**src/rtl/mem_access_unit.sv**
```systemverilog
// -----------------------------------------------------------------------------
// mem_access_unit
//
// Initiator side of the Data_RAM port. Accepts byte-burst load/store requests
// from the control FSM, drives the RAM's single synchronous port and absorbs
// its one-cycle read latency. Store data streams in with a valid/ready
// handshake; load data streams out one byte per cycle with no backpressure.
//
// Build option:
//   MAU_WPROT_EN  When defined, store beats to addresses <= PROT_TOP are
//                 consumed but never reach the RAM, and the burst reports err
//                 with done. When undefined, err is constant 0 and every store
//                 beat is written.
//
// Ports:
//   clk, rst_n            clock (rising edge), async active-low reset
//   req_valid/req_ready   request handshake (ready only while idle)
//   req_write             1 = store burst, 0 = load burst
//   addr_hi, addr_lo      start address {addr_hi, addr_lo}
//   req_len               burst length minus one (0 -> 1 byte, 255 -> 256)
//   wr_data/valid/ready   store data stream
//   rd_data, rd_valid     load data stream (registered, one beat per cycle)
//   done, err             end-of-burst pulse, write-protect flag valid with done
//   ram_we/addr/wdata     RAM request side
//   ram_rdata             RAM read data, valid the cycle after a read address
// -----------------------------------------------------------------------------
module mem_access_unit #(
  parameter int unsigned   AW       = 16,
  parameter int unsigned   DW       = 8,
  parameter logic [AW-1:0] PROT_TOP = 16'h00FF
) (
  input  logic          clk,
  input  logic          rst_n,
  // request channel
  input  logic          req_valid,
  output logic          req_ready,
  input  logic          req_write,
  input  logic [7:0]    addr_hi,
  input  logic [7:0]    addr_lo,
  input  logic [7:0]    req_len,
  // store data stream
  input  logic [DW-1:0] wr_data,
  input  logic          wr_valid,
  output logic          wr_ready,
  // load data stream
  output logic [DW-1:0] rd_data,
  output logic          rd_valid,
  // completion
  output logic          done,
  output logic          err,
  // RAM port
  output logic          ram_we,
  output logic [AW-1:0] ram_addr,
  output logic [DW-1:0] ram_wdata,
  input  logic [DW-1:0] ram_rdata
);

`ifdef MAU_WPROT_EN
  localparam bit WPROT_EN = 1'b1;
`else
  localparam bit WPROT_EN = 1'b0;
`endif

  typedef enum logic [2:0] {
    ST_IDLE,
    ST_WRITE,
    ST_READ,
    ST_DRAIN,
    ST_DONE
  } state_e;

  state_e        state_q,   state_d;
  logic [AW-1:0] addr_q,    addr_d;     // next RAM address of the burst
  logic [7:0]    cnt_q,     cnt_d;      // beats remaining minus one
  logic          rd_pipe_q, rd_pipe_d;  // address issued, RAM data due next cycle
  logic          rd_valid_q, rd_valid_d;
  logic [DW-1:0] rd_data_q, rd_data_d;
  logic          done_q,    done_d;
  logic          err_acc_q, err_acc_d;  // sticky protect hit within the burst
  logic          err_q,     err_d;      // err as presented alongside done

  logic          prot_hit;
  logic          wr_beat;

  // Current store address falls inside the protected window. Constant 0 in the
  // default build, so the protect path folds away entirely.
  assign prot_hit = WPROT_EN && (addr_q <= PROT_TOP);
  assign wr_beat  = (state_q == ST_WRITE) && wr_valid;

  // ---------------------------------------------------------------------------
  // Next-state logic
  // ---------------------------------------------------------------------------
  always_comb begin
    // NOTE: every variable gets a default before the case so no path leaves one
    // unassigned; that is what keeps this block from inferring latches.
    state_d    = state_q;
    addr_d     = addr_q;
    cnt_d      = cnt_q;
    err_acc_d  = err_acc_q;
    rd_pipe_d  = 1'b0;
    done_d     = 1'b0;
    err_d      = 1'b0;

    // Read pipeline second stage: RAM data for an address issued last cycle is
    // on ram_rdata now. rd_data keeps its value on idle cycles.
    rd_valid_d = rd_pipe_q;
    rd_data_d  = rd_pipe_q ? ram_rdata : rd_data_q;

    case (state_q)
      ST_IDLE: begin
        if (req_valid) begin
          addr_d    = AW'({addr_hi, addr_lo});
          cnt_d     = req_len;
          err_acc_d = 1'b0;
          state_d   = req_write ? ST_WRITE : ST_READ;
        end
      end

      ST_WRITE: begin
        // A stalled cycle (wr_valid=0) leaves address and count untouched.
        if (wr_valid) begin
          addr_d = addr_q + AW'(1);
          cnt_d  = cnt_q - 8'd1;
          if (prot_hit) begin
            err_acc_d = 1'b1;
          end
          if (cnt_q == 8'd0) begin
            state_d = ST_DONE;
            done_d  = 1'b1;
            // Include the final beat's own protect hit.
            err_d   = err_acc_q | prot_hit;
          end
        end
      end

      ST_READ: begin
        rd_pipe_d = 1'b1;
        addr_d    = addr_q + AW'(1);
        cnt_d     = cnt_q - 8'd1;
        if (cnt_q == 8'd0) begin
          state_d = ST_DRAIN;
        end
      end

      ST_DRAIN: begin
        // The last byte is on rd_valid this cycle once the issue stage is
        // empty; done follows on the very next cycle.
        if (rd_valid_q && !rd_pipe_q) begin
          state_d = ST_DONE;
          done_d  = 1'b1;
          err_d   = err_acc_q;
        end
      end

      ST_DONE: begin
        state_d = ST_IDLE;
      end

      default: begin
        state_d = ST_IDLE;
      end
    endcase
  end

  // ---------------------------------------------------------------------------
  // State registers
  // ---------------------------------------------------------------------------
  // NOTE: non-blocking assignments here so every register samples the values
  // from before the edge, independent of statement order.
  always_ff @(posedge clk or negedge rst_n) begin
    if (!rst_n) begin
      state_q    <= ST_IDLE;
      addr_q     <= '0;
      cnt_q      <= '0;
      rd_pipe_q  <= 1'b0;
      rd_valid_q <= 1'b0;
      rd_data_q  <= '0;
      done_q     <= 1'b0;
      err_acc_q  <= 1'b0;
      err_q      <= 1'b0;
    end else begin
      state_q    <= state_d;
      addr_q     <= addr_d;
      cnt_q      <= cnt_d;
      rd_pipe_q  <= rd_pipe_d;
      rd_valid_q <= rd_valid_d;
      rd_data_q  <= rd_data_d;
      done_q     <= done_d;
      err_acc_q  <= err_acc_d;
      err_q      <= err_d;
    end
  end

  // ---------------------------------------------------------------------------
  // Outputs
  // ---------------------------------------------------------------------------
  // The reset state is IDLE, so req_ready is qualified with rst_n to stay low
  // while reset is held.
  assign req_ready = rst_n && (state_q == ST_IDLE);
  assign wr_ready  = (state_q == ST_WRITE);

  // Write enable follows wr_valid combinationally so each beat is written in
  // the cycle it is handed over. Protected beats are consumed but suppressed.
  assign ram_we    = wr_beat && !prot_hit;
  assign ram_addr  = addr_q;
  assign ram_wdata = (state_q == ST_WRITE) ? wr_data : '0;

  assign rd_data   = rd_data_q;
  assign rd_valid  = rd_valid_q;
  assign done      = done_q;
  assign err       = err_q;

endmodule

```
**config.mk**
```make
export PLATFORM = asap7
export DESIGN_NAME = mem_access_unit
export DESIGN_NICKNAME = d
export VERILOG_FILES = /design/src/rtl/mem_access_unit.sv
export SDC_FILE = /design/constraint.sdc
export NUM_CORES = 1
export LEC_CHECK = 0
export BUFFER_PORTS_ARGS = -buffer_cell BUFx2_ASAP7_75t_R
export CAP_MARGIN = 20
export CORE_UTILIZATION = 57
export CORNER = BC
export CTS_CLUSTER_SIZE = 28
export DETAILED_ROUTE_END_ITERATION = 10
export PLACE_DENSITY = 0.95
export SETUP_SLACK_MARGIN = 40.0
export SLEW_MARGIN = 25
export SYNTH_ARGS = -nofsm -noshare
export SYNTH_HDL_FRONTEND = slang
export SYNTH_SLANG_ARGS = --single-unit
```
**constraint.sdc**
```tcl
# times in ps, capacitances in fF
create_clock -name clk -period 532 [get_ports clk]
set_clock_uncertainty 5 [all_clocks]
set_input_delay 26.6 -clock clk [delete_from_list [all_inputs] [get_ports clk]]
set_output_delay 26.6 -clock clk [all_outputs]
set_load 3 [all_outputs]
```
==> flow_summary.toml, run 1 <==
[worst_setup_path]
path_delay_family = "compound AO/OA/AOI/OAI gates"
path_class = "reg -> reg"
slowest_stage = "AO32x1"
arrival_ps = 318
worstSetupStartpointType = "flip-flop"
worst-path-buf-inv = 0
cp.required_ps = 554
critPathMaxStageDelay_ps = 97
cp_max_fo = 23
path_cells = "AND3x1, AO32x1, AO21x1, OA21x2"
crit_path_end_kind = "flip-flop"

[cts]
clk_pin_slew_worst_paths_ps = 27
cts.sinks = 38
cts_max_path_buffers = 2
cts_max_level = 2
clock_latency_ps = 40
cts_root_buf = "BUFx2"
cts_buffers = 5
cts_tree = "built"

[finish]
multiInputGateArea_um2 = 17.1
syn_to_final_growth_pct = 25.9
antennaDiodeCount = 0
fill_cells = 307
drive_gt1_share_pct = 40.4
regArea_um2 = 14.4
final_nets = 428

[yosys]
syn_inst = 262
synth-seq-cells = 38
avgSynthCellArea_um2 = 0.134
synth_ff_type = "DFFASRHQNx1"
synth_commonest_cells = "38 x DFFASRHQNx1, 36 x AO21x1, 36 x INVx1"
synth_top_area_share_pct = 40.9
synthTopCellsByArea = "DFFASRHQNx1 41%, AO21x1 8.9%, AND2x2 5.5%, OAI21x1 4.6%, AOI22x1 4.6%"
synthArstFlopShare_pct = 100
synthDominantAreaCellType = "DFFASRHQNx1"
synthAdderAreaFrac_pct = 0
synth-xor-area-share_pct = 0.455
synthSimpleGateAreaFrac_pct = 18.6
yosysSeqAreaShare_pct = 40.9
synth_compound_area_share_pct = 29.6
synth_cell_type_count = 34
yosys_warnings = 1
netlist_area_um2 = 35.2
synth_most_common_cell = "DFFASRHQNx1"
synth_comb_area_leader = "compound AO/OA/AOI/OAI gates"

[sta]
fmax_mhz = 3370
worstMarginPinSlew_ps = 170
report.final.setup_viol = 0
fin_crit_sh_pct = 55.7
fin_tns_setup_ps = 0
hold_viol = 2
maxSlewViolCount = 0
hold_ws_ps = -1.40
rsz0062_at_grt = "false"
max_slew_margin_pct = 46.9
min_period_ps = 296

[pwr]
ir_drop_mv = 2.23
powerDensity_nw_per_um2 = 8490
leakagePower_nw = 24.8

[die]
ios = 83
die_area_um2 = 97.2
die_x_um = 9.86
core_um2 = 59.2
rows = 28
start_util_pct = 59.5
die_h_um = 9.86

[grt]
grtUsageTotal_pct = 9.52
grt_max_degree = 40
grt_pass1_vias = 2728
overflow = 0
grt_first_pass_wirelength_um = 1220

[run_status]
status = "finished, violations left"
violations = "negative hold slack"

[placed_design]
io_buffers = 81
dp_hpwl_um = 538
routabilityCongestion = 0.568

[run]
max-cap-violations = 0

[drt]
route.final.wire_length_um = 750
post_drt_wl_per_cell_um = 1.70
via_count = 2898
ant_nets = 0
viasPerCell = 6.59
wl_m3_um = 365
route.m4.wl_um = 93
wl_m2_um = 240
drt_iter0_markers = 72
first_pass_iters = 4
drt_drc_violations_left = 0

[hold_path]
hp-class = "in -> async"
[metal layers]
layer	up-vias	GRT usage, %	part of all wire [%]
M7	-	0	0
M6	0	0	0
M5	2	4.77	6.7
M4	57	4.37	12
M3	240	18.4	49
M2	1497	19.4	32
M1	1102	-	-
[state kept, by name (all words and copies together) (netlist names)]
name,count
state_q,3
rd_valid,1
rd_data,8
ram_addr,16
rd_pipe_q,1
cnt_q,8
done,1
[metrics by stage]
| stage | utilization (%) | instance area, µm² | std cells | setup slack, ps | power (mW) |
|---|---|---|---|---|---|
| after floorplan | - | 36.8 | 299 | 324 | 0.267 |
| after global placement | 71.7 | 42.4 | 418 | 250 | 0.295 |
| after detailed placement | 71.7 | 42.4 | 418 | 245 | 0.298 |
| after CTS | 74.9 | 44.3 | 440 | 241 | 0.375 |
| after global routing | 74.9 | 44.3 | 440 | 230 | 0.386 |
| final | 74.9 | 44.3 | 440 | 236 | 0.376 |
[cells by family after synthesis]
logic type / count (synthesis)
compound gates: 95
xor+xnor: 1
buf+inv: 55
flops: 38
other cells: 2
simple gates: 71
[final cells by class]
class	count	area share, %
flip-flops and latches	38	32.5
multi-input cells	167	38.6
tie cells	39	3.85
repair buffers	95	15.6
well taps	56	3.68
inverters	37	3.68
clock inverters	1	0.164
clock buffers	7	1.87
[worst paths after layout]
| check | start | endpoint | depth (start not counted) | slack, ps |
|---|---|---|---|---|
| setup / recovery | state_q[2] | ram_addr[11] | 4 | 236 |
| hold / removal | rst_n | done | 1 | -1 |
| setup reg to reg | state_q[2] | ram_addr[11] | 4 | 236 |
| hold reg to reg | ram_addr[6] | ram_addr[6] | 1 | 37 |
| max in group asynchronous | rst_n | ram_addr[13] | 1 | 493 |
| min in group clk | ram_rdata[5] | rd_data[5] | 3 | 2 |
[cell usage in the layout (no fill, tap or decap), types with 8 or more instances in the layout]
cell,n
BUFx2,100
DFFASRHQNx1,38
TIEHIx1,38
INVx1,36
AO21x1,36
AND2x2,22
OR3x1,14
OAI21x1,14
AOI22x1,11
OA21x2,11
NAND2x1,8
[repair_timing]
action                                  CTS  global route
gates resized for setup                   0             0
setup buffers                             0             0
endpoints found under the setup margin    0             0
endpoints found under the hold margin    14             0
hold buffers                             14             0
[report_power, final]
part	switching [mW]	leakage [nW]	internal, mW	total (mW)
logic	0.0769	19.8	0.0747	0.152
clock network	0.0382	0.723	0.0392	0.0774
registers	0.0315	4.26	0.116	0.147
Note: power is estimated with default switching activity, not from simulation.
==> run 2: changes to the inputs <==
- CORE_UTILIZATION: 57 -> 48
- PLACE_DENSITY: 0.95 -> 0.9
- clock period: 532 -> 250 ps (I/O delays scaled with it)
==> run 2 against run 1 <==
- the run now ends clean
- sequential power grew 100%
- cell count grew 14%
- wire length grew 12%
- clock power grew 98%
- critical path type unchanged
- largest cell class unchanged
==> flow_summary.toml, run 2 (same netlist as run 1, synthesis figures left out) <==
[die]
start_util_pct = 49.3
ios = 83
die_x_um = 10.6
die_area_um2 = 112
rows = 31
die_h_um = 10.6
core_um2 = 71.4

[finish]
final_nets = 484
fill_cells = 374
final_common_cell = "BUFx2"
antennaDiodeCount = 0
final_cell_mix = "131 x BUFx2, 38 x DFFASRHQNx1, 38 x TIEHIx1"
syn_to_final_growth_pct = 39.9
final_util_pct = 69.0
drive_gt1_share_pct = 48.2
largest_reg_flops = 16

[worst_setup_path]
arrival_ps = 227
path_delay_family = "simple AND/OR/NAND/NOR gates"
r2r-start = "ram_addr[1]"
path_cells = "OR4x1, BUFx3, OR5x1, AND2x2, OAI21x1, OA21x2"
worst-path-buf-inv = 1
path_class = "reg -> reg"
worstSetupStartpointType = "flip-flop"
slowest_stage = "DFFASRHQNx1"
startpoint = "ram_addr[1]"
critPathMaxStageDelay_ps = 50
crit_path_end_kind = "flip-flop"
cp.required_ps = 271
cp_max_fo = 8

[hold_path]
hp-class = "in -> reg"
hold_start = "addr_lo[7]"

[pwr]
leakagePower_nw = 29.3
ir_drop_mv = 4.30
powerDensity_nw_per_um2 = 17100

[run_status]
status = "finished clean"

[drt]
route.m4.wl_um = 106
drt_iter0_markers = 77
first_pass_iters = 4
top_layer = "M5"
post_drt_wl_per_cell_um = 1.67
wl_m3_um = 428
via_count = 3134
wl_m2_um = 263
drt_drc_violations_left = 0
viasPerCell = 6.24
route.final.wire_length_um = 838
ant_nets = 0

[cts]
cts.sinks = 38
cts_max_level = 2
cts_max_path_buffers = 2
cts_tree = "built"
cts_buffers = 5
cts_root_buf = "BUFx2"
clock_latency_ps = 39
clk_pin_slew_worst_paths_ps = 27

[sta]
fin_tns_setup_ps = 0
fmax_mhz = 4870
max_slew_margin_pct = 72.6
hold_viol = 0
maxSlewViolCount = 0
min_period_ps = 206
fin_crit_sh_pct = 82.2
worstMarginPinSlew_ps = 87.8
rsz0062_at_grt = "false"
report.final.setup_viol = 0

[placed_design]
routabilityCongestion = 0.543
io_buffers = 81
dp_hpwl_um = 586

[run]
max-cap-violations = 0

[grt]
grt_pass1_vias = 2998
overflow = 0
grtUsageTotal_pct = 9.33
grt_max_degree = 39
grt_first_pass_wirelength_um = 1360
[run 2: stage by stage]
stage	worst slack (ps)	total power [mW]	instance area (µm²)	std cells	hold slack (ps)
final	44.5	0.843	49.3	502	0.873
after global routing	40.4	0.868	49.3	502	0.142
after CTS	40.1	0.826	48.7	497	0.680
after detailed placement	33.1	0.641	43.6	435	21.5
after global placement	36.1	0.636	43.6	435	21.5
after floorplan	42.0	0.567	36.8	299	-9.40
[run 2: layout make-up]
class / instances / area (µm²) / share of cell area [%]
Multi-Input combinational cell: 167 / 17.2 / 34.9
Inverter: 37 / 1.63 / 3.32
Clock buffer: 8 / 0.846 / 1.72
Sequential cell: 38 / 14.4 / 29.2
Timing Repair Buffer: 151 / 11.6 / 23.7
Tap cell: 62 / 1.81 / 3.67
Tie cell: 39 / 1.71 / 3.46
[run 2: worst paths after layout]
path / end / slack, ps / cells after the start
worst min-delay path: ram_addr[7] / 0.9 / 5
worst max-delay path: ram_addr[10] / 44 / 6
max in group asynchronous: state_q[1] / 201 / 4
min in group asynchronous: ram_addr[15] / 13 / 4
worst min register to register: cnt_q[3] / 36 / 1
worst max register to register: ram_addr[10] / 44 / 6
[run 2: report_power, final]
part,switching (mW),total (mW),internal [mW]
logic,0.191,0.391,0.200
registers,0.0532,0.299,0.246
clock network,0.0759,0.153,0.0769
total,0.320,0.843,0.523
[run 2: repair_timing]
action / CTS / global route
resized for setup: 2 / 3
pin swaps: 1 / 1
setup buffers: 11 / 4
hold buffers: 43 / 1
endpoints found under the setup margin: 23 / 17
endpoints found under the hold margin: 67 / 5
[run 2: worst min-delay path: stages]
cell and delay [ps]:
BUFx2 10, BUFx2 13, AO21x1 13, OAI21x1 5, AOI22x1 6
[run 2: per-layer routing]
metal | up-vias | track usage (%)
M1 | 1214 | -
M2 | 1621 | 19.0
M3 | 243 | 19.7
M4 | 56 | 3.80
M5 | 0 | 2.96
M6 | 0 | 0
M7 | - | 0
==> run 3: changes to the inputs <==
- ABC_AREA: unset -> 1
- CORE_UTILIZATION: 48 -> 54
- PLACE_DENSITY: 0.9 -> 0.93
- clock period: 250 -> 190 ps (I/O delays scaled with it)
==> run 3 against run 2 <==
- the run now ends with negative hold slack, negative setup slack unresolved
- hold slack got worse by 1.4 ps
- clock power barely moved
- highest routed layer unchanged
- non-clock buffer count rose by 57
- sequential power rose by 130%
- utilization rose by 16 points
- critical path depth rose by 2
- cell count rose by 22%
- fmax rose by 1.4%
==> flow_summary.toml, run 3 <==
[run_status]
status = "finished, violations left"
violations = "negative hold slack, negative setup slack"

[finish]
drive_gt1_share_pct = 51.4
final_cell_mix = "142 x BUFx2, 58 x BUFx3, 39 x NOR2x1, 39 x OAI21x1"
antennaDiodeCount = 0
largest_reg_flops = 16
syn_to_final_growth_pct = 51.1
final_nets = 595
final_util_pct = 84.5
final_common_cell = "BUFx2"

[grt]
grt_pass1_vias = 3593
grt_max_degree = 39
grtUsageTotal_pct = 11.3
grt_first_pass_wirelength_um = 1630
overflow = 0

[sta]
fmax_mhz = 4940
fin_crit_sh_pct = 107
maxSlewViolCount = 0
hold_ws_ps = -0.538
rsz0062_at_grt = "true"
worstMarginPinSlew_ps = 103
max_slew_margin_pct = 67.7
fin_ws_ps = -12.6
report.final.setup_viol = 37
min_period_ps = 203
hold_viol = 2

[worst_setup_path]
rrSetupSlack_ps = -13
path_class = "reg -> reg"
cp_max_fo = 8
reg2reg_depth = 8
arrival_ps = 223
worstSetupStartpointType = "flip-flop"
r2r-start = "state_q[1]"
crit_path_end_kind = "flip-flop"
r2r-end = "ram_addr[15]"
cp.required_ps = 211

[hold_path]
hold_end = "ram_addr[1]"
hold_start = "addr_lo[1]"
hp-class = "in -> reg"
worstHoldPathCells = 5

[placed_design]
dp_hpwl_um = 704
routabilityCongestion = 0.532
io_buffers = 81
dp_slack_ps = -11.7

[yosys]
synth_commonest_cells = "41 x NOR2x1, 40 x NAND2x1, 39 x INVx1, 39 x OAI21x1, 38 x DFFASRHQNx1"
synth_ff_type = "DFFASRHQNx1"
synthDominantAreaCellType = "DFFASRHQNx1"
syn_inst = 307
yosys_warnings = 1
yosysSeqAreaShare_pct = 36.1
synth_most_common_cell = "NOR2x1"
synth_top_area_share_pct = 36.1
synthArstFlopShare_pct = 100
netlist_area_um2 = 39.9
synth-seq-cells = 38
synthTopCellsByArea = "DFFASRHQNx1 36%, OAI21x1 11%, NOR2x1 9.0%, NAND2x1 8.8%, AO21x1 4.6%"
avgSynthCellArea_um2 = 0.130
synth_cell_type_count = 30

[drt]
wl_m2_um = 332
ant_nets = 0
drt_drc_violations_left = 0
post_drt_wl_per_cell_um = 1.83
viasPerCell = 6.13
drt_iter0_markers = 60
via_count = 3746
first_pass_iters = 4
route.m4.wl_um = 125
wl_m3_um = 609
route.final.wire_length_um = 1120

[run]
max-cap-violations = 0

[cts]
cts_root_buf = "BUFx2"
cts_tree = "built"
cts_max_path_buffers = 2
cts_max_level = 2
clock_latency_ps = 40
clk_pin_slew_worst_paths_ps = 27
cts.sinks = 38
cts_buffers = 5

[die]
die_x_um = 10.6
core_um2 = 71.4
die_h_um = 10.6
rows = 31
ios = 83
die_area_um2 = 112
start_util_pct = 55.9

[pwr]
powerDensity_nw_per_um2 = 55600
ir_drop_mv = 14.5
leakagePower_nw = 32.5
[run 3: cell types whose count changed after synthesis, moves of 6 or more]
cell / change
OAI21x1: +25
AO21x1: -15
AOI22x1: -11
OA211x2: -7
AOI21x1: +8
NAND2x1: +32
NOR2x1: +37
OR3x1: -13
NAND3x1: +6
BUFx2: -7
AND2x2: -7
NAND2x2: +6
[run 3: per-stage QoR]
step / area, µm² / TNS (ps) / hold slack [ps] / power (mW) / cells
CTS: 58.0 / -198 / 0.000736 / 3.11 / 593
floorplan: 41.6 / -86.7 / -12.4 / 2.35 / 344
finish: 60.4 / -320 / -0.538 / 3.35 / 611
global placement: 50.7 / -34.0 / 18.4 / 2.71 / 505
detailed placement: 50.7 / -138 / 18.7 / 2.76 / 505
global route: 60.4 / -491 / -0.282 / 3.44 / 611
[run 3: cell type report]
type,instances,area [µm²]
clock buffer,6,0.539
fill,270,11.1
inverter,43,2.14
multi-input combinational,214,22.7
sequential,38,14.4
tap,62,1.81
tie,39,1.71
timing repair buffer,208,16.9
timing repair inverter,1,0.0875
[run 3: power by group]
part | leakage (nW) | switching, mW | total, mW | internal (mW)
registers | 4.38 | 0.163 | 0.700 | 0.537
clock network | 0.370 | 0.0954 | 0.155 | 0.0593
logic | 27.8 | 1.37 | 2.50 | 1.13
[run 3: cell families (layout without fill, tap and decap cells)]
| group | Yosys count | in the layout | synth area share (%) |
|---|---|---|---|
| compound gates | 88 | 88 | 24.2 |
| simple gates | 121 | 122 | 29.4 |
| flops | 38 | 38 | 36.1 |
| xor+xnor | 4 | 4 | 1.61 |
| buf+inv | 54 | 258 | 8.47 |
| other cells | 2 | 39 | 0.219 |
[run 3: per-layer routing]
metal  global-route usage [%]  up-vias  part of all wire, %
M1                          -     1416                    -
M2                       21.3     1966                   30
M3                       26.2      309                   55
M4                       4.03       55                   11
M5                       2.76        0                  4.3
M6                          0        0                    0
M7                          0        -                    0
[run 3: how the worst max path moves through the flow]
stage                              end       start  slack (ps)
final                     ram_addr[15]  state_q[1]         -13
after global routing      ram_addr[15]  state_q[2]         -17
after CTS                  ram_addr[4]  state_q[2]          -9
after detailed placement    state_q[0]  state_q[2]         -12
after global placement     ram_addr[7]  state_q[2]          -5
after floorplan            ram_addr[3]  state_q[2]          -5
[run 3: timing repair]
| item | in CTS | in global routing |
|---|---|---|
| pin swaps | 7 | 13 |
| hold endpoints to repair | 74 | 6 |
| gates cloned | 1 | 2 |
| setup endpoints to repair | 41 | 49 |
| gates resized for setup | 21 | 26 |
| setup buffers | 12 | 13 |
| hold buffers | 69 | 3 |
[run 3: critical path, cell delays in order (launching register included)]
cell         delay (ps)
DFFASRHQNx1          59
INVx2                19
NOR2x2               14
NAND2x2              12
NAND2x2              23
BUFx6f               23
BUFx6f               17
NAND2x2               7
OAI21x1               6
